## src/rtl/cdr_phase_ctrl.sv

```systemverilog
`default_nettype none
// ============================================================================
//  Module   : cdr_phase_ctrl
//  Purpose  : Phase tracker for a 2x-oversampled serial stream. Each accepted
//             4-sample word holds two bit periods. Edges are counted at the
//             two candidate sampling positions over a window of words. The
//             sampling phase moves to the quieter position when the edge
//             margin exceeds THRESH. Lock is declared after LOCK_WIN
//             consecutive switch-free windows that contained edges.
//
//  Parameters
//    WINDOW   : accepted words per phase-decision window (>= 2)
//    THRESH   : edge-count margin required to switch sampling phase
//    LOCK_WIN : consecutive good windows required to declare lock
//
//  Ports
//    clk       in   rising-edge clock
//    rst_n     in   asynchronous active-low reset
//    en        in   tracker enable; low returns the tracker to IDLE
//    in_valid  in   in_data carries a new word this cycle
//    in_data   in   [3:0] samples s0..s3, bit 0 earliest
//    out_valid out  out_data/out_num valid this cycle
//    out_data  out  [1:0] recovered bits, bit 0 earliest, unused bits 0
//    out_num   out  [1:0] number of valid bits in out_data (1 or 2)
//    phase     out  sampling phase (0: s0,s2  1: s1,s3)
//    locked    out  tracker is in LOCK
//    slip      out  one-cycle pulse whenever phase changes
//
//  Revision : 1.0  initial release
// ============================================================================
module cdr_phase_ctrl #(
  parameter int WINDOW   = 16,
  parameter int THRESH   = 4,
  parameter int LOCK_WIN = 4
) (
  input  logic       clk,
  input  logic       rst_n,
  input  logic       en,
  input  logic       in_valid,
  input  logic [3:0] in_data,
  output logic       out_valid,
  output logic [1:0] out_data,
  output logic [1:0] out_num,
  output logic       phase,
  output logic       locked,
  output logic       slip
);

  // Sums reach at most 2*WINDOW; counter spans 0..WINDOW-1; good count
  // spans 0..LOCK_WIN.
  localparam int SUM_W  = $clog2(2 * WINDOW + 1);
  localparam int CNT_W  = (WINDOW > 2) ? $clog2(WINDOW) : 1;
  localparam int GOOD_W = (LOCK_WIN > 1) ? $clog2(LOCK_WIN + 1) : 1;

  typedef enum logic [1:0] {
    ST_IDLE = 2'd0,
    ST_ACQ  = 2'd1,
    ST_LOCK = 2'd2
  } state_t;

  state_t             r_state;
  state_t             w_state_nxt;

  logic [CNT_W-1:0]   r_wcnt;
  logic [SUM_W-1:0]   r_sum_a;
  logic [SUM_W-1:0]   r_sum_b;
  logic               r_prev;     // s3 of the previous accepted word
  logic [GOOD_W-1:0]  r_good;
  logic               r_phase;
  logic               r_drop;     // next word's s0 repeats the last s3
  logic               r_out_valid;
  logic [1:0]         r_out_data;
  logic [1:0]         r_out_num;
  logic               r_slip;

  logic               w_accept;
  logic [1:0]         w_ea;
  logic [1:0]         w_eb;
  logic [SUM_W-1:0]   w_tot_a;
  logic [SUM_W-1:0]   w_tot_b;
  logic [31:0]        w_tot_a32;
  logic [31:0]        w_tot_b32;
  logic               w_win_end;
  logic               w_to1;
  logic               w_to0;
  logic               w_switch;
  logic               w_quiet;
  logic [GOOD_W-1:0]  w_good_inc;
  logic               w_good_full;

  // --------------------------------------------------------------------------
  // Edge detection on the stream p, s0, s1, s2, s3
  //   position A: p|s0 and s1|s2 boundaries (edges seen when sampling s0,s2)
  //   position B: s0|s1 and s2|s3 boundaries (edges seen when sampling s1,s3)
  // --------------------------------------------------------------------------
  assign w_accept  = en && in_valid && (r_state != ST_IDLE);

  assign w_ea      = {1'b0, r_prev ^ in_data[0]}     + {1'b0, in_data[1] ^ in_data[2]};
  assign w_eb      = {1'b0, in_data[0] ^ in_data[1]} + {1'b0, in_data[2] ^ in_data[3]};

  assign w_tot_a   = r_sum_a + {{(SUM_W-2){1'b0}}, w_ea};
  assign w_tot_b   = r_sum_b + {{(SUM_W-2){1'b0}}, w_eb};
  assign w_tot_a32 = 32'(w_tot_a);
  assign w_tot_b32 = 32'(w_tot_b);

  assign w_win_end = w_accept && (r_wcnt == CNT_W'(WINDOW - 1));

  // Strict comparison: a margin of exactly THRESH never switches.
  assign w_to1     = !r_phase && (w_tot_b32 > w_tot_a32 + 32'(THRESH));
  assign w_to0     =  r_phase && (w_tot_a32 > w_tot_b32 + 32'(THRESH));
  assign w_switch  = w_win_end && (w_to1 || w_to0);
  assign w_quiet   = (w_tot_a == '0) && (w_tot_b == '0);

  assign w_good_inc  = r_good + 1'b1;
  assign w_good_full = (32'(w_good_inc) >= 32'(LOCK_WIN));

  // --------------------------------------------------------------------------
  // State machine
  // --------------------------------------------------------------------------
  always_ff @(posedge clk or negedge rst_n) begin
    if (!rst_n) begin
      r_state <= ST_IDLE;
    end else begin
      r_state <= w_state_nxt;
    end
  end

  always_comb begin
    w_state_nxt = r_state;
    if (!en) begin
      w_state_nxt = ST_IDLE;
    end else begin
      case (r_state)
        ST_IDLE: w_state_nxt = ST_ACQ;
        ST_ACQ: begin
          if (w_win_end && !w_switch && !w_quiet && w_good_full) begin
            w_state_nxt = ST_LOCK;
          end
        end
        ST_LOCK: begin
          if (w_switch) begin
            w_state_nxt = ST_ACQ;
          end
        end
        default: w_state_nxt = ST_IDLE;
      endcase
    end
  end

  // --------------------------------------------------------------------------
  // Window accumulation, phase decision and good-window counting
  // --------------------------------------------------------------------------
  always_ff @(posedge clk or negedge rst_n) begin
    if (!rst_n) begin
      r_wcnt  <= '0;
      r_sum_a <= '0;
      r_sum_b <= '0;
      r_prev  <= 1'b0;
      r_good  <= '0;
      r_phase <= 1'b0;
      r_drop  <= 1'b0;
      r_slip  <= 1'b0;
    end else begin
      r_slip <= w_switch;
      if (r_state == ST_IDLE) begin
        // Phase is deliberately kept across IDLE.
        r_wcnt  <= '0;
        r_sum_a <= '0;
        r_sum_b <= '0;
        r_prev  <= 1'b0;
        r_good  <= '0;
        r_drop  <= 1'b0;
      end else if (w_accept) begin
        r_prev <= in_data[3];
        // Leaving phase 1 for phase 0 makes the next s0 a second look at
        // the bit already delivered as s3, so that bit is dropped once.
        r_drop <= w_switch && r_phase;
        if (w_win_end) begin
          r_wcnt  <= '0;
          r_sum_a <= '0;
          r_sum_b <= '0;
          r_phase <= r_phase ^ w_switch;
          if (w_switch || (r_state == ST_ACQ && w_quiet)) begin
            r_good <= '0;
          end else if (r_state == ST_ACQ) begin
            r_good <= w_good_inc;
          end
        end else begin
          r_wcnt  <= r_wcnt + 1'b1;
          r_sum_a <= w_tot_a;
          r_sum_b <= w_tot_b;
        end
      end
    end
  end

  // --------------------------------------------------------------------------
  // Recovered data, one cycle after each accepted word
  // --------------------------------------------------------------------------
  always_ff @(posedge clk or negedge rst_n) begin
    if (!rst_n) begin
      r_out_valid <= 1'b0;
      r_out_data  <= 2'b00;
      r_out_num   <= 2'd0;
    end else begin
      r_out_valid <= w_accept;
      if (w_accept) begin
        if (r_phase) begin
          r_out_data <= {in_data[3], in_data[1]};
          r_out_num  <= 2'd2;
        end else if (r_drop) begin
          r_out_data <= {1'b0, in_data[2]};
          r_out_num  <= 2'd1;
        end else begin
          r_out_data <= {in_data[2], in_data[0]};
          r_out_num  <= 2'd2;
        end
      end
    end
  end

  assign out_valid = r_out_valid;
  assign out_data  = r_out_data;
  assign out_num   = r_out_num;
  assign phase     = r_phase;
  assign locked    = (r_state == ST_LOCK);
  assign slip      = r_slip;

endmodule
`default_nettype wire

```

## config.mk

```make
export PLATFORM = asap7
export DESIGN_NAME = cdr_phase_ctrl
export DESIGN_NICKNAME = d
export VERILOG_FILES = /design/src/rtl/cdr_phase_ctrl.sv
export SDC_FILE = /design/constraint.sdc
export NUM_CORES = 1
export LEC_CHECK = 0
export ABC_AREA = 1
export BUFFER_PORTS_ARGS = -buffer_cell BUFx3_ASAP7_75t_R
export CELL_PAD_IN_SITES_DETAIL_PLACEMENT = 1
export CELL_PAD_IN_SITES_GLOBAL_PLACEMENT = 2
export CORE_ASPECT_RATIO = 0.9
export CORE_MARGIN = 2
export CORE_UTILIZATION = 37
export CORNER = BC
export CTS_CLUSTER_SIZE = 28
export DETAILED_ROUTE_END_ITERATION = 16
export GPL_TIMING_DRIVEN = 0
export PLACE_DENSITY = 0.78
export SYNTH_ARGS = -nofsm -noshare
export SYNTH_HDL_FRONTEND = slang
export SYNTH_SLANG_ARGS = --single-unit
```

## constraint.sdc

```tcl
# times in ps, capacitances in fF
create_clock -name clk -period 337 [get_ports clk]
set_input_delay 33.7 -clock clk [delete_from_list [all_inputs] [get_ports clk]]
set_output_delay 33.7 -clock clk [all_outputs]
set_load 1 [all_outputs]
```

==> results of run 1 <==
-- worst max-delay path, stage by stage (launching register included) --
cell and delay [ps]:
DFFASRHQNx1 48, XOR2x2 29, FAx1 16, BUFx6f 20, INVx4 7, NOR2x2 9, NAND3x2 20, NOR2x2 15
XOR2x2 37, NAND2x2 9, AO21x2 20, INVx1 9, OAI21x1 11, NAND2x2 13, OAI21x1 21, NAND2x1 18
OAI21x1 10
-- sequential cells by signal, indices dropped and copies added, names as in the netlist --
signal,cells
out_data,2
out_num,2
out_valid,1
phase,1
r_drop,1
r_good,3
r_prev,1
r_state,2
r_sum_a,6
r_sum_b,6
r_wcnt,4
slip,1
-- report_power, final --
part / leakage, nW / switching (mW) / internal [mW]
logic: 21.2 / 0.268 / 0.177
registers: 3.18 / 0.0353 / 0.140
clock network: 0.723 / 0.0526 / 0.0615
total: 25.1 / 0.356 / 0.379
-- repair_timing --
action                     in CTS  in global routing
pin swaps                       1                  5
gates cloned                    0                  0
setup endpoints to repair       8                  7
hold endpoints to repair        4                  0
setup buffers                   3                  6
gates resized for setup         0                  2
hold buffers                    1                  0
-- synth_stat cells --
cell | instances | area [um^2]
BUFx2 | 1 | 0.0729
NAND2x1 | 24 | 2.10
AND3x1 | 8 | 0.700
NOR2x2 | 7 | 1.02
OR5x1 | 1 | 0.117
INVx4 | 4 | 0.350
FAx1 | 2 | 0.408
AOI21x1 | 18 | 2.10
DFFASRHQNx1 | 30 | 11.4
INVx3 | 2 | 0.146
AO32x1 | 8 | 0.933
AO21x1 | 14 | 1.22
XNOR2x2 | 5 | 0.802
NAND3x1 | 9 | 1.44
OAI21x1 | 25 | 2.92
AND2x2 | 6 | 0.525
OAI22x1 | 2 | 0.292
AOI221x1 | 1 | 0.204
NOR2x1 | 26 | 2.27
AO31x2 | 1 | 0.233
INVx5 | 1 | 0.102
AND5x1 | 1 | 0.117
XOR2x2 | 12 | 1.92
OA21x2 | 2 | 0.204
AO22x1 | 1 | 0.131
OA22x2 | 1 | 0.146
NAND2x2 | 9 | 1.31
INVx1 | 43 | 1.88
INVx2 | 5 | 0.292
NOR3x1 | 2 | 0.321
XOR2x1 | 3 | 0.525
OR4x1 | 3 | 0.306
AOI22x1 | 1 | 0.146
AO21x2 | 2 | 0.204
OR2x2 | 1 | 0.0875
AOI211x1 | 1 | 0.175
TIEHIx1 | 1 | 0.0437
BUFx6f | 1 | 0.146
NOR3x2 | 1 | 0.292
-- cell families after synthesis --
logic type               after synthesis  share of synthesized area [%]
adder cells (fa/ha/maj)                2                           1.09
buffers and inverters                 57                           7.95
AO/OA/AOI/OAI                         77                           23.7
flip-flops                            30                           30.3
XOR/XNOR                              20                           8.65
other                                  1                          0.116
AND/OR/NAND/NOR                       98                           28.2
-- per-stage QoR --
| step | cell area, um^2 | cells |
|---|---|---|
| after floorplan | 38.9 | 314 |
| after global placement | 42.2 | 397 |
| after detailed placement | 42.2 | 397 |
| after CTS | 43.4 | 409 |
| after global routing | 44.2 | 415 |
| final | 44.2 | 415 |
-- worst paths after layout --
kind                       startpoint         end  cells after the start
max                            r_prev   r_good[0]                     16
min                        in_data[3]      r_prev                      2
max reg2reg                    r_prev   r_good[0]                     16
min reg2reg                out_num[1]  out_num[1]                      1
max in group asynchronous       rst_n  r_state[0]                      2
min in group asynchronous       rst_n  out_num[0]                      2
-- layer usage --
metal | up-vias | track usage, % | routed length (um)
M3 | 67 | 9.93 | 380
M2 | 1433 | 11.2 | 323
M6 | 0 | 0 | 0
M7 | - | 0 | 0
M4 | 16 | 1.61 | 41
M1 | 1011 | - | -
M5 | 0 | 0.884 | 16
-- final cells by class --
type / instances / area, um^2 / area share [%]
buffer: 2 / 0.219 / 0.495
clock buffer: 7 / 0.831 / 1.88
clock inverter: 1 / 0.0729 / 0.165
inverter: 55 / 2.77 / 6.26
multi-input combinational: 197 / 23.4 / 52.9
sequential: 30 / 11.4 / 25.7
tap: 68 / 1.98 / 4.48
tie: 30 / 1.31 / 2.97
timing repair buffer: 25 / 2.29 / 5.18
==> metrics, run 1 <==
routed len/inst ~1.8 um; GP Congestion ~0.54; TritonCTS clock tree done; commonest non-fill, non-tap cell in the layout INVx1; initial core utilization between 30% and 40%; first-pass GRT wire length about 1200 um; Fillers around 630; via count of the first global-routing pass about 2500; max-cap check violation count 0; post-DP HPWL 616 um; Routed WL roughly 760 um; RSZ-0062 raised after global routing false; clock buffer depth 2; LEAKAGE about 25 nW; Die Footprint 198 um^2; Syn Inst Count between 200 and 300; fmax 3110 MHz; CTS sink cnt 30; R2R Setup Slk 15 ps; share of layout cells above drive strength 1 approximately 28%; Synth Cell Area around 38 um^2; Mean Syn Cell Area 0.132 um^2; Antenna diodes 0; worst slew pin tran between 70 and 80 ps; Num CTS Buffers 5; Rows 34; Max transition margin between 70% and 80%; largest net degree at the start of global routing 31; setup TNS 0 ps; vias per cell roughly 6; CP arrival 357 ps; Tot Pwr about 0.74 mW; setup violators final 0; VDD IR max approximately 4700 uV; post-route ant nets 0; final core utilization approximately 46%; Required @ worst endpoint roughly 370 ps; die outline height between 10 and 15 um; sequential share of the synthesized area 30.3%; Final Cycle Share a little over nine tenths; Buffers on Ports 15; hold slack 5.83 ps; setup slack after layout roughly 15 ps; CTS H-tree lvls 2; Synth Register Bits 30; total congestion overflow 0; critical path class reg -> reg; Final #Nets between 300 and 400; synth unique cells 39; # IOs 16; Worst-path clk slew between 20 and 25 ps; nature of the critical path endpoint register; largest fanout on the critical path 6; Area growth syn-to-layout 17.6%; Fin Clk Skew slightly above 3 ps; GRT Overall Usage 4.87%; Clk Latency, worst-skew pair roughly 39 ps; worst min path class in -> reg; Die Wd approximately 15 um; Power Dens Cells around 17000 mW/mm^2; yosys warns 1; detailed-route DRC error count 0; pins over their slew limit 0; crit path launch type register; Root Driver BUFx2; pre-CTS worst setup slack -32.2 ps; First DRT Iteration DRCs 77; routed vias ~2500; core area about 97 um^2; min Tclk post-route 322 ps; Fin. Hold Viols 0; DRT Pass-1 Iters 3; outcome completed; commonest cells after routing, fill and taps aside 43 x INVx1, 30 x DFFASRHQNx1, 30 x TIEHIx1
Power figures use the tool's default switching activity.
==> run 2: changes to the inputs <==
==> constraint.sdc (replaced) <==
# times in ps, capacitances in fF
create_clock -name clk -period 337 [get_ports clk]
set_input_delay 50.55 -clock clk [delete_from_list [all_inputs] [get_ports clk]]
set_output_delay 50.55 -clock clk [all_outputs]
set_load 1 [all_outputs]
==> metrics, run 2 (synthesis results as in run 1) <==
Fin Clk Skew 3.05 ps (was 3.11 ps); worst slew pin tran 73.7 ps (was 73.2 ps); GP Congestion 0.540 (unchanged); Max transition margin 77.0% (was 77.1%); Rows 34 (unchanged); via count of the first global-routing pass 2491 (was 2494); largest registers r_sum_a (6), r_sum_b (6), r_wcnt (4) (unchanged); CP max stage delay 48 ps (about the same); CTS sink cnt 30 (unchanged); largest fanout on the critical path 6 (unchanged); Antenna diodes 0 (unchanged); share of layout cells above drive strength 1 27.5% (was 27.7%); pre-CTS worst setup slack -49.1 ps (was -32.2 ps); core area 96.7 um^2 (unchanged); nature of the critical path endpoint register (unchanged); largest net degree at the start of global routing 31 (unchanged); max-cap check violation count 0 (unchanged); pins over their slew limit 0 (unchanged); TritonCTS clock tree done (unchanged); hold slack 13.1 ps (was 5.83 ps); routed vias 2523 (was 2527); RSZ-0062 raised after global routing false (unchanged); Final #Nets 355 (was 356); worst min path class in -> async (was in -> reg); critical path class reg -> reg (unchanged); Power Dens Cells 16600 mW/mm^2 (about the same); crit path launch type register (unchanged); Area growth syn-to-layout 17.5% (was 17.6%); FF-to-FF path depth 16 (unchanged); setup violators final 0 (unchanged); post-route ant nets 0 (unchanged); Fin. Hold Viols 0 (unchanged); design area 44.1 um^2 (was 44.2 um^2); wl on M2 324 um (was 323 um); Num CTS Buffers 5 (unchanged); CTS hold repair buffers 0 (was 1); crit-path cells XOR2x2 -> FAx1 -> BUFx6f -> INVx4 -> NOR2x2 -> NAND3x2 -> NOR2x2 -> XOR2x2 -> NAND2x2 -> AO21x2 -> INVx1 -> OAI21x1 -> NAND2x2 -> OAI21x1 -> NAND2x1 -> OAI21x1 (unchanged); Clk Latency, worst-skew pair 39 ps (about the same); routed len/inst 1.84 um (was 1.83 um); setup slack after layout 15.1 ps (about the same); Root Driver BUFx2 (unchanged); post-DP HPWL 616 um (unchanged); detailed-route DRC error count 0 (unchanged); clock buffer depth 2 (unchanged); die outline height 13.6 um (unchanged); VDD IR max 4680 uV (was 4700 uV); CP most frequent cell OAI21x1 (unchanged); # IOs 16 (unchanged); Final Cycle Share 95.5% (about the same); M4 wire len 39 um (was 41 um); vias per cell 6.09 (about the same); total congestion overflow 0 (unchanged); fmax 3110 MHz (about the same); DRT Pass-1 Iters 2 (was 3); initial core utilization 38.9% (unchanged); dpl cell area 42.2 um^2 (unchanged); Buffers on Ports 15 (unchanged); reg-to-reg startpoint r_prev (unchanged); WL M3 382 um (was 380 um); GRT Overall Usage 4.86% (was 4.87%); LEAKAGE 25.0 nW (was 25.1 nW); outcome completed (unchanged); Required @ worst endpoint 372 ps (about the same); min Tclk post-route 322 ps (about the same); Die Footprint 198 um^2 (unchanged); First DRT Iteration DRCs 76 (was 77); commonest non-fill, non-tap cell in the layout INVx1 (unchanged); commonest cells after routing, fill and taps aside 43 x INVx1, 30 x DFFASRHQNx1, 30 x TIEHIx1 (unchanged); R2R Setup Slk 15 ps (about the same); Tot Pwr 0.734 mW (was 0.735 mW); Die Wd 14.6 um (unchanged); Worst path slowest cell DFFASRHQNx1 (unchanged); Worst-path clk slew 24 ps (about the same); CP arrival 357 ps (about the same); Routed WL 760 um (was 761 um); final core utilization 45.7% (about the same); CTS H-tree lvls 2 (unchanged); R2R Path End r_good[0] (unchanged); first-pass GRT wire length 1230 um (about the same)
==> run 2: changes by cell type in the layout (fill, tap and decap cells not counted), sizes merged <==
cell and delta:
BUF -1
==> run 2: layout make-up <==
type	instances	area [um^2]
tie	30	1.31
inverter	55	2.77
timing repair buffer	24	2.22
buffer	2	0.219
fill	625	52.5
clock buffer	7	0.831
multi-input combinational	197	23.4
tap	68	1.98
clock inverter	1	0.0729
sequential	30	11.4
==> run 2: how the worst max path moves through the flow <==
stage | start | end | cells past startpoint
2_1_floorplan | in_data[2] | r_good[0] | 16
3_3_place_gp | in_data[2] | r_good[2] | 13
3_5_place_dp | in_data[2] | r_good[1] | 13
4_1_cts | r_prev | phase | 14
5_1_grt | r_prev | r_good[1] | 16
6_report | r_prev | r_good[0] | 16
==> run 2: repair_timing <==
| item | in CTS | in global routing |
|---|---|---|
| gates resized for setup | 0 | 2 |
| setup buffers | 3 | 6 |
| pin swaps | 1 | 5 |
| setup endpoints to repair | 8 | 7 |
==> run 2: metal layers <==
layer / global-route usage (%) / part of all wire (%) / vias up
M1: - / - / 1009
M2: 11.2 / 43 / 1428
M3: 9.91 / 50 / 70
M4: 1.61 / 5.1 / 16
M5: 0.822 / 1.7 / 0
M6: 0 / 0 / 0
M7: 0 / 0 / -
==> run 2: critical path, delay by kind of cell, from the launching register on <==
family / cells / cell delay, ps
DFF: 1 / 48
and+or+nand+nor: 6 / 83
xor gates and xnor gates: 2 / 65
AOI/OAI and AO/OA: 4 / 62
adders and majority gates: 1 / 16
buffers and inverters: 3 / 37
==> run 2: metrics by stage <==
stage                     instances  setup TNS [ps]
final                           414               0
after CTS                       408               0
after global placement          397            -334
after detailed placement        397            -341
after floorplan                 314               0
after global routing            414               0
==> run 2: where the power goes <==
group	switching (mW)	internal, mW
sequential	0.0352	0.140
combinational	0.267	0.177
clock	0.0525	0.0615
==> run 3: changes to the inputs <==
--- a/config.mk
+++ b/config.mk
@@ -11,12 +11,13 @@
 export CELL_PAD_IN_SITES_GLOBAL_PLACEMENT = 2
 export CORE_ASPECT_RATIO = 0.9
 export CORE_MARGIN = 2
-export CORE_UTILIZATION = 37
+export CORE_UTILIZATION = 45
 export CORNER = BC
 export CTS_CLUSTER_SIZE = 28
 export DETAILED_ROUTE_END_ITERATION = 16
 export GPL_TIMING_DRIVEN = 0
-export PLACE_DENSITY = 0.78
+export PLACE_DENSITY = 0.88
+export REMOVE_ABC_BUFFERS = 1
 export SYNTH_ARGS = -nofsm -noshare
 export SYNTH_HDL_FRONTEND = slang
 export SYNTH_SLANG_ARGS = --single-unit
==> constraint.sdc (replaced) <==
# times in ps, capacitances in fF
create_clock -name clk -period 390 [get_ports clk]
set_input_delay 58.5 -clock clk [delete_from_list [all_inputs] [get_ports clk]]
set_output_delay 58.5 -clock clk [all_outputs]
set_load 1 [all_outputs]
==> metrics, run 3 (synthesis results as in run 1) <==
outcome completed (unchanged); Area growth syn-to-layout 13.3% (was 17.5%); critical path class reg -> reg (unchanged); Sequential Power Share 24.9% (was 23.9%); total congestion overflow 0 (unchanged); Buffers on Ports 15 (unchanged); grt peak-use layer M2 (unchanged); Max transition margin 60.1% (was 77.0%); CP startpoint r_prev (unchanged); share of layout cells above drive strength 1 24.5% (was 27.5%); min Tclk post-route 364 ps (was 322 ps); final core utilization 53.3% (was 45.7%); worst slew pin tran 128 ps (was 73.7 ps); via count of the first global-routing pass 2484 (was 2491); setup bufs post-CTS 0 (was 3); switching power 0.300 mW (was 0.355 mW); Fin Clk Skew 2.78 ps (was 3.05 ps); first-pass GRT wire length 1240 um (was 1230 um); Final Cycle Share 93.4% (was 95.5%); power share of the clock group 14.7% (was 15.5%); setup violators final 0 (unchanged); pre-CTS worst setup slack -2.64 ps (was -49.1 ps); GR Util M4 1.33% (was 1.61%); VDD IR max 3340 uV (was 4680 uV); P_int 0.311 mW (was 0.379 mW); commonest non-fill, non-tap cell in the layout INVx1 (unchanged); Required @ worst endpoint 414 ps (was 372 ps); initial core utilization 47.0% (was 38.9%); crit path launch type register (unchanged); Rows 31 (was 34); hold slack 23.2 ps (was 13.1 ps); Tot Pwr 0.611 mW (was 0.734 mW); CTS hold repair buffers 0 (unchanged); Gate power share 60.3% (was 60.6%); CP max stage delay 98 ps (was 48 ps); CTS sink cnt 30 (unchanged); routed len/inst 1.90 um (was 1.84 um); Root Driver BUFx2 (unchanged); LEAKAGE 23.4 nW (was 25.0 nW); RSZ-0062 raised after global routing false (unchanged); worst path bufs/invs 1 (was 3); Routed WL 753 um (was 760 um); Die Footprint 173 um^2 (was 198 um^2); detailed-route DRC error count 0 (unchanged); post-DP HPWL 609 um (was 616 um); design area 42.6 um^2 (was 44.1 um^2); GRT Overall Usage 5.51% (was 4.86%); First DRT Iteration DRCs 28 (was 76); pins over their slew limit 0 (unchanged); M3 GRT Util 10.7% (was 9.91%); nature of the critical path endpoint register (unchanged); largest net degree at the start of global routing 31 (unchanged); commonest cells after routing, fill and taps aside 43 x INVx1, 30 x DFFASRHQNx1, 30 x TIEHIx1 (unchanged); die outline height 12.7 um (was 13.6 um); routed vias 2553 (was 2523); worst min path class in -> async (unchanged); core area 80.0 um^2 (was 96.7 um^2); Final #Nets 344 (was 355); M2 Use GR 13.7% (was 11.2%); Worst-path clk slew 22 ps (was 24 ps); TritonCTS clock tree done (unchanged); reg-to-reg startpoint r_prev (unchanged); Num CTS Buffers 5 (unchanged); Fin. Hold Viols 0 (unchanged); max-cap check violation count 0 (unchanged); CTS H-tree lvls 2 (unchanged); Die Wd 13.6 um (was 14.6 um); CP delay by family, top adder cells (was simple AND/OR/NAND/NOR gates); Clk Latency, worst-skew pair 37 ps (was 39 ps); CP most frequent cell OAI21x1 (unchanged); # IOs 16 (unchanged); setup slack after layout 25.6 ps (was 15.1 ps); post-route ant nets 0 (unchanged); Antenna diodes 0 (unchanged); Resize count post-CTS 0 (unchanged); largest fanout on the critical path 7 (was 6); CP arrival 388 ps (was 357 ps); largest registers r_sum_a (6), r_sum_b (6), r_wcnt (4) (unchanged); fmax 2740 MHz (was 3110 MHz); Power Dens Cells 14400 mW/mm^2 (was 16600 mW/mm^2); crit-path cells XOR2x2 -> FAx1 -> NAND2x1 -> INVx1 -> NOR2x1 -> AO31x2 -> NOR2x1 -> OAI21x1 -> AOI21x1 -> OAI21x1 -> NAND3x1 -> OAI21x1 (was XOR2x2 -> FAx1 -> BUFx6f -> INVx4 -> NOR2x2 -> NAND3x2 -> NOR2x2 -> XOR2x2 -> NAND2x2 -> AO21x2 -> INVx1 -> OAI21x1 -> NAND2x2 -> OAI21x1 -> NAND2x1 -> OAI21x1); vias per cell 6.43 (was 6.09); DRT Pass-1 Iters 2 (unchanged); dpl cell area 41.8 um^2 (was 42.2 um^2); clock buffer depth 2 (unchanged); GP Congestion 0.550 (was 0.540); Sw Share 49.1% (was 48.4%); Worst path slowest cell FAx1 (was DFFASRHQNx1)
run 3: final timing paths:
path / cells after the start / end / slack (ps)
worst max register to register: 12 / r_good[0] / 26
min in group clk: 2 / r_prev / 33
worst min register to register: 1 / out_num[1] / 39
max in group asynchronous: 1 / r_sum_a[3] / 345
worst min-delay path: 1 / out_num[0] / 23
worst max-delay path: 12 / r_good[0] / 26
run 3: cell type report:
type | instances | area (um^2)
fill | 572 | 37.4
multi-input combinational | 197 | 23.2
sequential | 30 | 11.4
inverter | 55 | 2.77
tap | 62 | 1.81
timing repair buffer | 15 | 1.31
tie | 30 | 1.31
clock buffer | 8 | 0.846
run 3: power by group through the flow:
stage                     combinational [mW]  sequential (mW)  clock [mW]
after CTS                              0.372            0.153      0.0910
after floorplan                        0.315            0.152           0
after global placement                 0.368            0.155           0
after global routing                   0.390            0.154      0.0941
final                                  0.369            0.152      0.0901
after detailed placement               0.371            0.156           0
run 3: per-layer routing:
layer	vias up	wire length (um)
M1	990	-
M2	1447	325
M3	99	364
M4	17	51
M5	0	11
M6	0	0
M7	-	0
run 3: through the flow:
stage / setup TNS [ps] / cells
CTS: 0 / 397
finish: 0 / 397
global placement: 0 / 389
floorplan: 0 / 312
detailed placement: -8.69 / 389
global route: 0 / 397
